`src/rtl/mem_stage.sv`:
```
// Memory-access stage: single-outstanding req/ack data-memory port, load alignment/extension,
// write-back mux and stall request. Optional MEM_MISALIGN_TRAP_EN flags misaligned accesses.
module mem_stage (
    input  logic        clk,
    input  logic        rst,
    input  logic [31:0] mem_alu_result,
    input  logic        mem_wr_bck_en,
    input  logic [4:0]  mem_wr_reg_addr,
    input  logic [2:0]  mem_loadtype,
    input  logic [1:0]  mem_storetype,
    input  logic [31:0] mem_store_data,
    input  logic        mem_isload,
    output logic        dmem_req,
    output logic        dmem_we,
    output logic [31:0] dmem_addr,
    output logic [3:0]  dmem_be,
    output logic [31:0] dmem_wdata,
    input  logic        dmem_ack,
    input  logic [31:0] dmem_rdata,
    output logic [31:0] wb_data,
    output logic        wb_en,
    output logic [4:0]  wb_reg_addr,
    output logic        stall_req,
    output logic        misalign_exc
);

    localparam logic [1:0] StIdle = 2'd0;
    localparam logic [1:0] StWait = 2'd1;
    localparam logic [1:0] StDone = 2'd2;

    logic [1:0]  state_q, state_d;
    logic [31:0] rdata_q, rdata_d;

    logic        is_load, is_store, mem_op, misalign, issue;
    logic [1:0]  lane;
    logic [7:0]  ld_byte;
    logic [15:0] ld_half;
    logic [31:0] ld_data;

    assign lane     = mem_alu_result[1:0];
    assign is_load  = mem_isload && (mem_loadtype >= 3'd1) && (mem_loadtype <= 3'd5);
    assign is_store = (mem_storetype != 2'd0) && !is_load;
    assign mem_op   = is_load || is_store;

`ifdef MEM_MISALIGN_TRAP_EN
    assign misalign =
        (is_load && (((mem_loadtype == 3'd2 || mem_loadtype == 3'd5) && lane[0]) ||
                     (mem_loadtype == 3'd3 && lane != 2'd0))) ||
        (is_store && ((mem_storetype == 2'd2 && lane[0]) ||
                      (mem_storetype == 2'd3 && lane != 2'd0)));
`else
    assign misalign = 1'b0;
`endif

    assign issue = mem_op && !misalign;

    // Store lane enables and replicated data; loads read the whole word.
    always_comb begin
        dmem_addr  = {mem_alu_result[31:2], 2'b00};
        dmem_we    = is_store;
        dmem_be    = 4'b1111;
        dmem_wdata = mem_store_data;
        if (is_store) begin
            case (mem_storetype)
                2'd1: begin
                    dmem_be    = 4'b0001 << lane;
                    dmem_wdata = {4{mem_store_data[7:0]}};
                end
                2'd2: begin
                    dmem_be    = lane[1] ? 4'b1100 : 4'b0011;
                    dmem_wdata = {2{mem_store_data[15:0]}};
                end
                default: begin
                    dmem_be    = 4'b1111;
                    dmem_wdata = mem_store_data;
                end
            endcase
        end
    end

    always_comb begin
        unique case (lane)
            2'd0: ld_byte = rdata_q[7:0];
            2'd1: ld_byte = rdata_q[15:8];
            2'd2: ld_byte = rdata_q[23:16];
            default: ld_byte = rdata_q[31:24];
        endcase
        ld_half = lane[1] ? rdata_q[31:16] : rdata_q[15:0];
        case (mem_loadtype)
            3'd1: ld_data = {{24{ld_byte[7]}}, ld_byte};
            3'd2: ld_data = {{16{ld_half[15]}}, ld_half};
            3'd4: ld_data = {24'd0, ld_byte};
            3'd5: ld_data = {16'd0, ld_half};
            default: ld_data = rdata_q;
        endcase
    end

    always_comb begin
        state_d      = state_q;
        rdata_d      = rdata_q;
        dmem_req     = 1'b0;
        stall_req    = 1'b0;
        misalign_exc = 1'b0;
        wb_data      = mem_alu_result;
        wb_en        = mem_wr_bck_en;
        wb_reg_addr  = mem_wr_reg_addr;

        case (state_q)
            StIdle: begin
                if (issue) begin
                    dmem_req  = 1'b1;
                    stall_req = 1'b1;
                    if (dmem_ack) begin
                        rdata_d = dmem_rdata;
                        state_d = StDone;
                    end else begin
                        state_d = StWait;
                    end
                end else if (mem_op) begin
                    misalign_exc = 1'b1;
                    wb_en        = 1'b0;
                end
            end
            StWait: begin
                dmem_req  = 1'b1;
                stall_req = 1'b1;
                if (dmem_ack) begin
                    rdata_d = dmem_rdata;
                    state_d = StDone;
                end
            end
            StDone: begin
                if (is_load) begin
                    wb_data = ld_data;
                end else if (is_store) begin
                    wb_en = 1'b0;
                end
                state_d = StIdle;
            end
            default: state_d = StIdle;
        endcase

        if (stall_req) wb_en = 1'b0;

        // Reset abandons any pending request in the same cycle.
        if (rst) begin
            dmem_req     = 1'b0;
            stall_req    = 1'b0;
            wb_en        = 1'b0;
            misalign_exc = 1'b0;
            state_d      = StIdle;
            rdata_d      = 32'd0;
        end
    end

    always_ff @(posedge clk) begin
        state_q <= state_d;
        rdata_q <= rdata_d;
    end

endmodule

```
`config.mk`:
```
export PLATFORM = asap7
export DESIGN_NAME = mem_stage
export DESIGN_NICKNAME = d
export VERILOG_FILES = /design/src/rtl/mem_stage.sv
export SDC_FILE = /design/constraint.sdc
export NUM_CORES = 1
export LEC_CHECK = 0
export CAP_MARGIN = 20
export CORE_UTILIZATION = 50
export CORNER = BC
export CTS_CLUSTER_DIAMETER = 25
export CTS_CLUSTER_SIZE = 40
export DETAILED_ROUTE_END_ITERATION = 8
export DONT_BUFFER_PORTS = 1
export PLACE_DENSITY_LB_ADDON = 0.12
export SETUP_SLACK_MARGIN = 15.0
export SLEW_MARGIN = 20
export SYNTH_ARGS = -nofsm -noshare
export SYNTH_HDL_FRONTEND = slang
export SYNTH_SLANG_ARGS = --single-unit
```
`constraint.sdc`:
```
# times in ps, capacitances in fF
create_clock -name clk -period 220 [get_ports clk]
set_clock_uncertainty 10 [all_clocks]
set_input_delay 44 -clock clk [delete_from_list [all_inputs] [get_ports clk]]
set_output_delay 44 -clock clk [all_outputs]
set_load 3 [all_outputs]
```
==> results of run 1 <==
[critical path: stages, from the launching register on]
cell and delay (ps):
DFFHQNx1 47, AND2x2 20, AO21x1 19, OR3x1 23
AOI211x1 14, BUFx6f 18, AO21x2 20
[stage by stage]
stage                     util [%]  total power [µW]  hold slack [ps]  setup slack [ps]  instance area [µm²]
after floorplan                  -             620.4            36.96            -24.97                53.79
after global placement       52.59             618.3            37.31            -13.66                53.06
after detailed placement     52.59             619.4            37.49            -12.53                53.06
after CTS                    56.63             856.5           0.6242            -38.78                57.12
after global routing         59.16             896.5         0.006481            -47.21                59.68
final                        59.16             875.5            2.162            -39.64                59.68
[cell families after synthesis]
kind of cell             count (synthesis)
AND/OR/NAND/NOR                        154
other                                    1
buffers and inverters                  104
flip-flops                              34
XOR/XNOR                                 3
adder cells (fa/ha/maj)                  1
AO/OA/AOI/OAI                          173
[registers in the layout (all words and copies together) (netlist names)]
name     flops
rdata_q     32
state_q      2
[cells in the final DEF (no fill, tap or decap), types with 4 or more instances in the layout]
cell / count
AO222x2: 7
INVx1: 22
AOI211x1: 9
BUFx3: 40
BUFx2: 30
NOR2x1: 12
DFFHQNx1: 34
OR2x2: 23
BUFx6f: 24
NAND2x1: 39
AO21x2: 41
OR3x1: 27
OAI21x1: 19
OA22x2: 8
AND2x2: 29
AND3x1: 4
AO22x1: 7
AND2x4: 8
AO21x1: 16
OA211x2: 57
[path summary, 6_finish.rpt]
| check | to | depth (start not counted) | from | slack [ps] |
|---|---|---|---|---|
| setup reg to reg | rdata_q[22]$_SDFFE_PP0P_ | 6 | state_q[1]$_SDFFE_PP0P_ | 51 |
| setup / recovery | wb_data[30] | 6 | rdata_q[31]$_SDFFE_PP0P_ | -40 |
| hold / removal | rdata_q[20]$_SDFFE_PP0P_ | 1 | dmem_rdata[20] | 2 |
| hold reg to reg | rdata_q[11]$_SDFFE_PP0P_ | 2 | rdata_q[11]$_SDFFE_PP0P_ | 51 |
[layout make-up]
cell class                 instances  area (µm²)  area share, %
tap                               74       2.158          3.616
timing repair buffer              90       9.083          15.22
tie                                3      0.1312         0.2199
inverter                          22      0.9623          1.613
multi-input combinational        333       36.28          60.79
sequential                        34       9.914          16.61
clock buffer                       8       1.152          1.930
[layer usage]
metal | wire (µm) | vias up | share of wire, %
M2 | 507 | 2293 | 36
M6 | 0 | 0 | 0
M3 | 617 | 399 | 44
M4 | 190 | 145 | 14
M5 | 89 | 0 | 6.3
M1 | - | 1667 | -
M7 | 0 | - | 0
[power groups by stage]
stage,clock (µW),combinational (µW),sequential [µW]
2_1_floorplan,0,334,286
3_3_place_gp,0,329,289
3_5_place_dp,0,331,289
4_1_cts,221,360,276
5_1_grt,227,392,277
6_report,221,379,276
[cell usage after synthesis, drive strengths merged (3+ instances only)]
cell / n / area (µm²)
DFFHQN: 34 / 9.914
INV: 22 / 0.9623
OA21: 3 / 0.3062
OA211: 57 / 6.648
NAND2: 39 / 3.412
OA22: 8 / 1.166
NOR2: 14 / 1.225
AO22: 7 / 0.9185
AND2: 37 / 3.237
AND3: 7 / 0.6124
AO222: 7 / 1.225
XNOR2: 3 / 0.4811
AOI211: 9 / 1.575
AO21: 57 / 5.147
OAI21: 19 / 2.216
OR2: 23 / 2.012
OR3: 29 / 2.537
BUF: 82 / 6.444
[timing repair]
item,in CTS,in global routing
hold endpoints to repair,2,23
setup buffers,20,3
hold buffers,2,23
pin swaps,17,20
cloned,3,1
resized for setup,25,11
setup endpoints to repair,63,61
==> run_results.csv, run 1 <==
group,metric,value,unit
routing,antenna_left,0,
status,violations,"setup timing",
timing,finalSetupViolCount,59,
floorplanning,chipWidth,12.18,µm
critical_path,end_kind,"primary output",
synth,ys.flop_type,"DFFHQNx1",
power,clkPwrFrac,25.2,%
critical_path,path_max_fanout,16,
floorplanning,dieHeight,12.18,µm
power,p_seq_share,31.5,%
synth,synth_comb_area_leader,"compound AO/OA/AOI/OAI gates",
floorplanning,dieArea,148.2,µm²
finish,final_layout_size_suffix_gt1_share,59.39,%
power,p_int,590.5,µW
routing,first_pass_iters,4,
timing,maxSlewViolCount,0,
synth,synthAdderAreaFrac,0.2534,%
floorplanning,core_area,100.9,µm²
timing,fin_tns_setup,-1265,ps
global_route,grt_pass1_wl,2094,µm
finish,fillers,586,
global_route,grt_busiest_layer,"M2",
flow_run,maxCapViolCount,0,
clocking,clock-sinks,34,
global_route,m3_usage,19.99,%
place,gp_congestion,0.5620,
timing,rsz0062_at_grt,"true",
timing,min_period,259.6,ps
finish,area_growth,15.26,%
finish,final_cell_count_no_fill,564,
clocking,cts_root_buffer,"BUFx2",
global_route,grt_max_degree,33,
synth,synthCells,470,
global_route,gr-usage-all-layers,10.96,%
synth,synth_xor_area_share,0.9293,%
place,port_buffers,0,
power,combPwrFrac,43.3,%
finish,nets,600,
synth,yosysUniqueCellTypes,33,
timing,hold_viol,0,
routing,wirelength,1404,µm
place,dp_hpwl,1082,µm
clocking,cts_buffers,5,
power,ir_drop,4.932,mV
synth,ys_seq_area_share,19.15,%
status,status,"finished, violations left",
synth,synth_area,51.77,µm²
power,power_switching,285.0,µW
place,dp_cells,504,
clocking,cts_tree,"built",
critical_path,cp-start-kind,"flip-flop",
timing,timing.final.ws_setup,-39.64,ps
clocking,h-tree-depth,2,
global_route,grtUsagem2,23.82,%
power,p_leak,0.04183,µW
timing,fin_crit_sh,118.0,%
global_route,grt_pass1_vias,4094,
synth,avgSynthCellArea,0.1102,µm²
synth,yosys_warnings,1,
critical_path,cp.required,166,ps
floorplanning,initial_utilization,51.32,%
synth,synth_compound_area_share,38.89,%
power,power_density,14670,nW/µm²
global_route,m4_usage,5.908,%
synth,yosys.area_share.simple,26.39,%
routing,via_per_inst,7.986,
clocking,cts_max_path_buffers,2,
floorplanning,io_pins,221,
clocking,insertion_delay,38,ps
routing,drt_iter0_drc,153,
routing,drc,0,
timing,tightestPinTransition,51.85,ps
global_route,overflow,0,
floorplanning,fp-row-count,37,
routing,num_vias,4504,
timing,fmax,3.851,GHz
synth,ys_ff_latch,34,
timing,slew_headroom,83.80,%
power,switching_share,32.55,%
synth,async_flop_share,0,%
worst_hold_path,hold_class,"input pin to flip-flop",
critical_path,cp_data_arrival_time,206,ps
clocking,clk_pin_slew,25,ps
critical_path,crit_type,"flip-flop to primary output",
routing,post_drt_wl_per_cell,2.489,µm
finish,antennaDiodeCount,0,
Note: power is estimated with default switching activity, not from simulation.
==> run 2, diff against run 1 <==
SETUP_SLACK_MARGIN = not set   (was 15.0)
TNS_END_PERCENT = 30   (was not set)
==> run_results.csv, run 2 (same netlist as run 1, synthesis figures left out) <==
group,metric,value,unit
clocking,cts_buffers,5,
timing,tightestPinTransition,65.42,ps
routing,drt_iter0_drc,108,
routing,wl_m2,472,µm
floorplanning,dieHeight,12.18,µm
critical_path,cp-start-kind,"flip-flop",
clocking,h-tree-depth,2,
critical_path,rrSetupSlack,58,ps
finish,layout_commonest_cell,"OA211x2",
finish,final_cell_mix,"57 x OA211x2, 39 x NAND2x1, 37 x AND2x2",
worst_hold_path,hold_class,"input pin to flip-flop",
global_route,overflow,0,
clocking,cts_tree,"built",
power,power_density,13610,nW/µm²
routing,num_vias,4230,
place,port_buffers,0,
timing,timing.final.ws_setup,-38.44,ps
power,power,739.2,µW
finish,top_register,"rdata_q",
routing,first_pass_iters,4,
finish,final_layout_size_suffix_gt1_share,52.95,%
routing,post_drt_wl_per_cell,2.493,µm
floorplanning,core_area,100.9,µm²
routing,wl_m4,157,µm
power,p_leak,0.03563,µW
routing,drc,0,
clocking,cts_max_path_buffers,2,
timing,fin_crit_sh,117.5,%
routing,wl_m3,597,µm
flow_run,maxCapViolCount,0,
critical_path,cp.required,166,ps
global_route,grt_pass1_wl,1963,µm
floorplanning,chipWidth,12.18,µm
worst_hold_path,hold_start,"dmem_rdata[12]",
status,violations,"setup timing",
critical_path,path_max_fanout,15,
power,ir_drop,3.376,mV
global_route,grt_max_degree,27,
timing,maxSlewViolCount,0,
timing,timing.hold.ws,1.658,ps
global_route,grt_pass1_vias,3888,
finish,top_regs,"rdata_q (32), state_q (2)",
clocking,clk_pin_slew,26,ps
critical_path,r2r_start,"state_q[1]$_SDFFE_PP0P_",
clocking,clock-sinks,34,
routing,wirelength,1324,µm
timing,hold_viol,0,
critical_path,r2r_end,"rdata_q[31]$_SDFFE_PP0P_",
timing,fmax,3.869,GHz
worst_hold_path,min_to,"rdata_q[12]$_SDFFE_PP0P_",
global_route,gr-usage-all-layers,10.31,%
place,gp_congestion,0.6013,
timing,min_period,258.4,ps
finish,area_growth,4.899,%
floorplanning,dieArea,148.2,µm²
worst_hold_path,hold_depth,1,
critical_path,crit_type,"flip-flop to primary output",
critical_path,end_kind,"primary output",
clocking,insertion_delay,38,ps
floorplanning,fp-row-count,37,
clocking,cts_root_buffer,"BUFx2",
routing,antenna_left,0,
timing,finalSetupViolCount,43,
timing,fin_tns_setup,-1102,ps
critical_path,cp_data_arrival_time,204,ps
timing,rsz0062_at_grt,"true",
floorplanning,io_pins,221,
finish,antennaDiodeCount,0,
finish,largest_reg_flops,32,
floorplanning,initial_utilization,51.32,%
critical_path,rr_worst_depth,5,
status,status,"finished, violations left",
routing,via_per_inst,7.966,
timing,slew_headroom,79.56,%
finish,nets,568,
place,dp_hpwl,1063,µm
run 2: cell types whose count changed in the layout (fill, tap and decap cells not counted), sizes merged:
cell	before	now
BUF	98	66
INV	22	23
NOR2	15	14
OR2	24	23
run 2: metal layers:
layer	vias up	global-route usage [%]
M7	-	0
M6	0	0.08460
M5	4	4.726
M4	135	5.346
M3	340	19.47
M2	2150	21.25
M1	1601	-
run 2: layout make-up:
type	count	area [µm²]
Multi-Input combinational cell	331	34.89
Tap cell	74	2.158
Sequential cell	34	9.914
Inverter	22	0.9623
Clock buffer	6	0.4811
Timing Repair Buffer	60	5.701
Clock inverter	1	0.07290
Tie cell	3	0.1312
Fill cell	531	46.57
run 2: worst max-delay path, stage by stage (launching register included):
cell and delay, ps:
DFFHQNx1 45, AND2x2 18, AO21x1 18, OR3x1 23, AOI211x1 18, BUFx6f 20
AO21x2 19
run 2: worst max-delay path by stage:
stage                  endpoint                startpoint
floorplan           wb_data[20]           mem_loadtype[0]
global placement    wb_data[20]           mem_loadtype[1]
detailed placement  wb_data[30]           mem_loadtype[1]
CTS                 wb_data[17]  rdata_q[31]$_SDFFE_PP0P_
global route        wb_data[30]  rdata_q[31]$_SDFFE_PP0P_
finish              wb_data[30]  rdata_q[31]$_SDFFE_PP0P_
run 2: repair_timing:
action | in CTS | in global routing
setup buffers | 1 | 0
endpoints found under the hold margin | 2 | 17
hold buffers | 2 | 17
gates resized for setup | 18 | 8
pin swaps | 15 | 5
gates cloned | 0 | 0
setup endpoints to repair | 61 | 51
run 2: per-stage QoR:
step	util [%]	instances	setup WS [ps]	instance area, µm²
floorplan	-	472	-25.11	52.21
global placement	51.21	504	-17.55	51.66
detailed placement	51.21	504	-18.82	51.66
CTS	52.41	514	-38.88	52.87
global route	53.84	531	-46.10	54.31
finish	53.84	531	-38.44	54.31
run 2: where the power goes:
group / total (µW) / internal, µW / switching (µW)
Combinational: 333 / 169 / 163
Sequential: 280 / 257 / 22.6
Clock: 127 / 44.2 / 82.4
==> run 3, diff against run 2 <==
CORE_UTILIZATION = 40   (was 50)
==> run_results.csv, run 3 (same netlist as run 1, synthesis figures left out) <==
group,metric,value,unit
critical_path,r2r_end,"rdata_q[13]$_SDFFE_PP0P_",
clocking,h-tree-depth,2,
timing,maxSlewViolCount,0,
critical_path,slowest_stage,"DFFHQNx1",
routing,wirelength,1427,µm
floorplanning,core_area,125.5,µm²
status,violations,"setup timing",
flow_run,maxCapViolCount,0,
global_route,grt_pass1_wl,2162,µm
timing,finalSetupViolCount,48,
critical_path,crit_chain,"AND2x2 -> AO21x1 -> OR3x1 -> AOI211x1 -> BUFx6f -> BUFx4f -> AO21x2",
routing,num_vias,4406,
timing,timing.hold.ws,3.372,ps
finish,top_register,"rdata_q",
floorplanning,initial_utilization,41.24,%
global_route,grt_max_degree,33,
critical_path,rrSetupSlack,58,ps
finish,layout_commonest_cell,"OA211x2",
timing,tightestPinTransition,62.55,ps
place,port_buffers,0,
timing,hold_viol,0,
place,placed_area,51.86,µm²
critical_path,path_max_fanout,5,
power,power,868.9,µW
place,gp_congestion,0.5957,
worst_hold_path,hold_class,"input pin to flip-flop",
place,dp_cells,511,
finish,antennaDiodeCount,0,
clocking,cts_root_buffer,"BUFx4",
finish,area_growth,9.827,%
critical_path,crit_type,"flip-flop to primary output",
critical_path,end_kind,"primary output",
critical_path,rr_worst_depth,5,
timing,fin_crit_sh,120.5,%
critical_path,cp-start-kind,"flip-flop",
floorplanning,dieHeight,13.38,µm
critical_path,endpoint,"wb_data[22]",
clocking,cts_max_path_buffers,2,
floorplanning,fp-row-count,41,
finish,final_cell_count_no_fill,555,
routing,via_per_inst,7.939,
routing,first_pass_iters,3,
floorplanning,io_pins,221,
clocking,clk_pin_slew,19,ps
timing,timing.final.ws_setup,-45.04,ps
power,ir_drop,3.552,mV
place,dp_hpwl,1121,µm
clocking,cts_tree,"built",
floorplanning,dieArea,178.9,µm²
status,status,"finished, violations left",
critical_path,worstSetupStartpoint,"rdata_q[31]$_SDFFE_PP0P_",
critical_path,worst_path_largest_cell_delay,44,ps
clocking,insertion_delay,43,ps
critical_path,r2r_start,"state_q[1]$_SDFFE_PP0P_",
power,p_leak,0.03772,µW
routing,antenna_left,0,
timing,slew_headroom,80.45,%
floorplanning,chipWidth,13.38,µm
global_route,grt_pass1_vias,4252,
routing,post_drt_wl_per_cell,2.571,µm
finish,final_cell_mix,"57 x OA211x2, 39 x NAND2x1, 39 x AO21x2",
routing,drt_iter0_drc,82,
finish,largest_reg_flops,32,
global_route,gr-usage-all-layers,9.530,%
finish,top_regs,"rdata_q (32), state_q (2)",
finish,final_layout_size_suffix_gt1_share,56.66,%
timing,fin_tns_setup,-1394,ps
timing,rsz0062_at_grt,"true",
finish,stdcell_area,56.86,µm²
finish,nets,583,
power,power_density,15280,nW/µm²
critical_path,cp_data_arrival_time,211,ps
routing,drc,0,
clocking,cts_buffers,5,
timing,min_period,265.0,ps
clocking,clock-sinks,34,
critical_path,cp.required,166,ps
global_route,overflow,0,
timing,fmax,3.773,GHz
==> run 3: cell count changes in the layout (fill, tap and decap cells not counted) <==
cell | previous run | this run
NOR3x2 | 0 | 1
AO21x2 | 30 | 39
BUFx12 | 0 | 1
INVx3 | 1 | 0
BUFx2 | 24 | 33
NOR3x1 | 1 | 0
AO21x1 | 27 | 18
BUFx4f | 2 | 3
BUFx24 | 0 | 1
BUFx6f | 9 | 12
BUFx4 | 0 | 5
BUFx3 | 30 | 27
==> run 3: timing repair <==
action / CTS / global route
endpoints found under the setup margin: 61 / 61
endpoints found under the hold margin: 33 / 0
pin swaps: 24 / 10
resized for setup: 28 / 11
hold buffers: 33 / 0
setup buffers: 2 / 0
cloned: 1 / 0
==> run 3: worst min path at each step <==
stage	endpoint	slack, ps	start	cells past startpoint
2_1_floorplan	state_q[1]$_SDFFE_PP0P_	37	dmem_ack	1
3_3_place_gp	state_q[1]$_SDFFE_PP0P_	38	dmem_ack	1
4_1_cts	state_q[1]$_SDFFE_PP0P_	3	dmem_ack	2
5_1_grt	state_q[1]$_SDFFE_PP0P_	3	dmem_ack	2
6_report	state_q[1]$_SDFFE_PP0P_	3	dmem_ack	2
3_5_place_dp	state_q[1]$_SDFFE_PP0P_	38	dmem_ack	1
==> run 3: where the power goes <==
| group | internal, µW | total (µW) | switching (µW) |
|---|---|---|---|
| combinational | 176 | 342 | 166 |
| clock | 156 | 246 | 90.2 |
| sequential | 258 | 280 | 22.2 |
==> run 3: critical path: cells and delay by family (launching register included) <==
| family | cells | cell delay [ps] |
|---|---|---|
| compound gates | 3 | 48 |
| buf+inv | 2 | 32 |
| flops | 1 | 44 |
| simple gates | 2 | 41 |
==> run 3: final cells by class <==
| type | count | area [µm²] |
|---|---|---|
| fill | 712 | 68.67 |
| multi-input combinational | 331 | 35.15 |
| sequential | 34 | 9.914 |
| timing repair buffer | 75 | 7.013 |
| tap | 82 | 2.391 |
| clock buffer | 8 | 1.298 |
| inverter | 22 | 0.9623 |
| tie | 3 | 0.1312 |
==> run 3: metrics by stage <==
| step | worst slack [ps] | utilization [%] |
|---|---|---|
| 2_1_floorplan | -25.11 | - |
| 3_3_place_gp | -13.21 | 41.31 |
| 3_5_place_dp | -14.09 | 41.31 |
| 4_1_cts | -44.53 | 44.99 |
| 5_1_grt | -51.45 | 45.30 |
| 6_report | -45.04 | 45.30 |
==> run 3: layer usage <==
| metal | global-route usage, % | part of all wire [%] | vias to the layer above | wire length (µm) |
|---|---|---|---|---|
| M7 | 0 | 0 | - | 0 |
| M6 | 0.03509 | 0 | 0 | 0 |
| M5 | 4.006 | 7.1 | 4 | 101 |
| M4 | 4.949 | 12 | 133 | 174 |
| M3 | 18.55 | 45 | 374 | 648 |
| M2 | 19.31 | 35 | 2264 | 502 |
| M1 | - | - | 1631 | - |
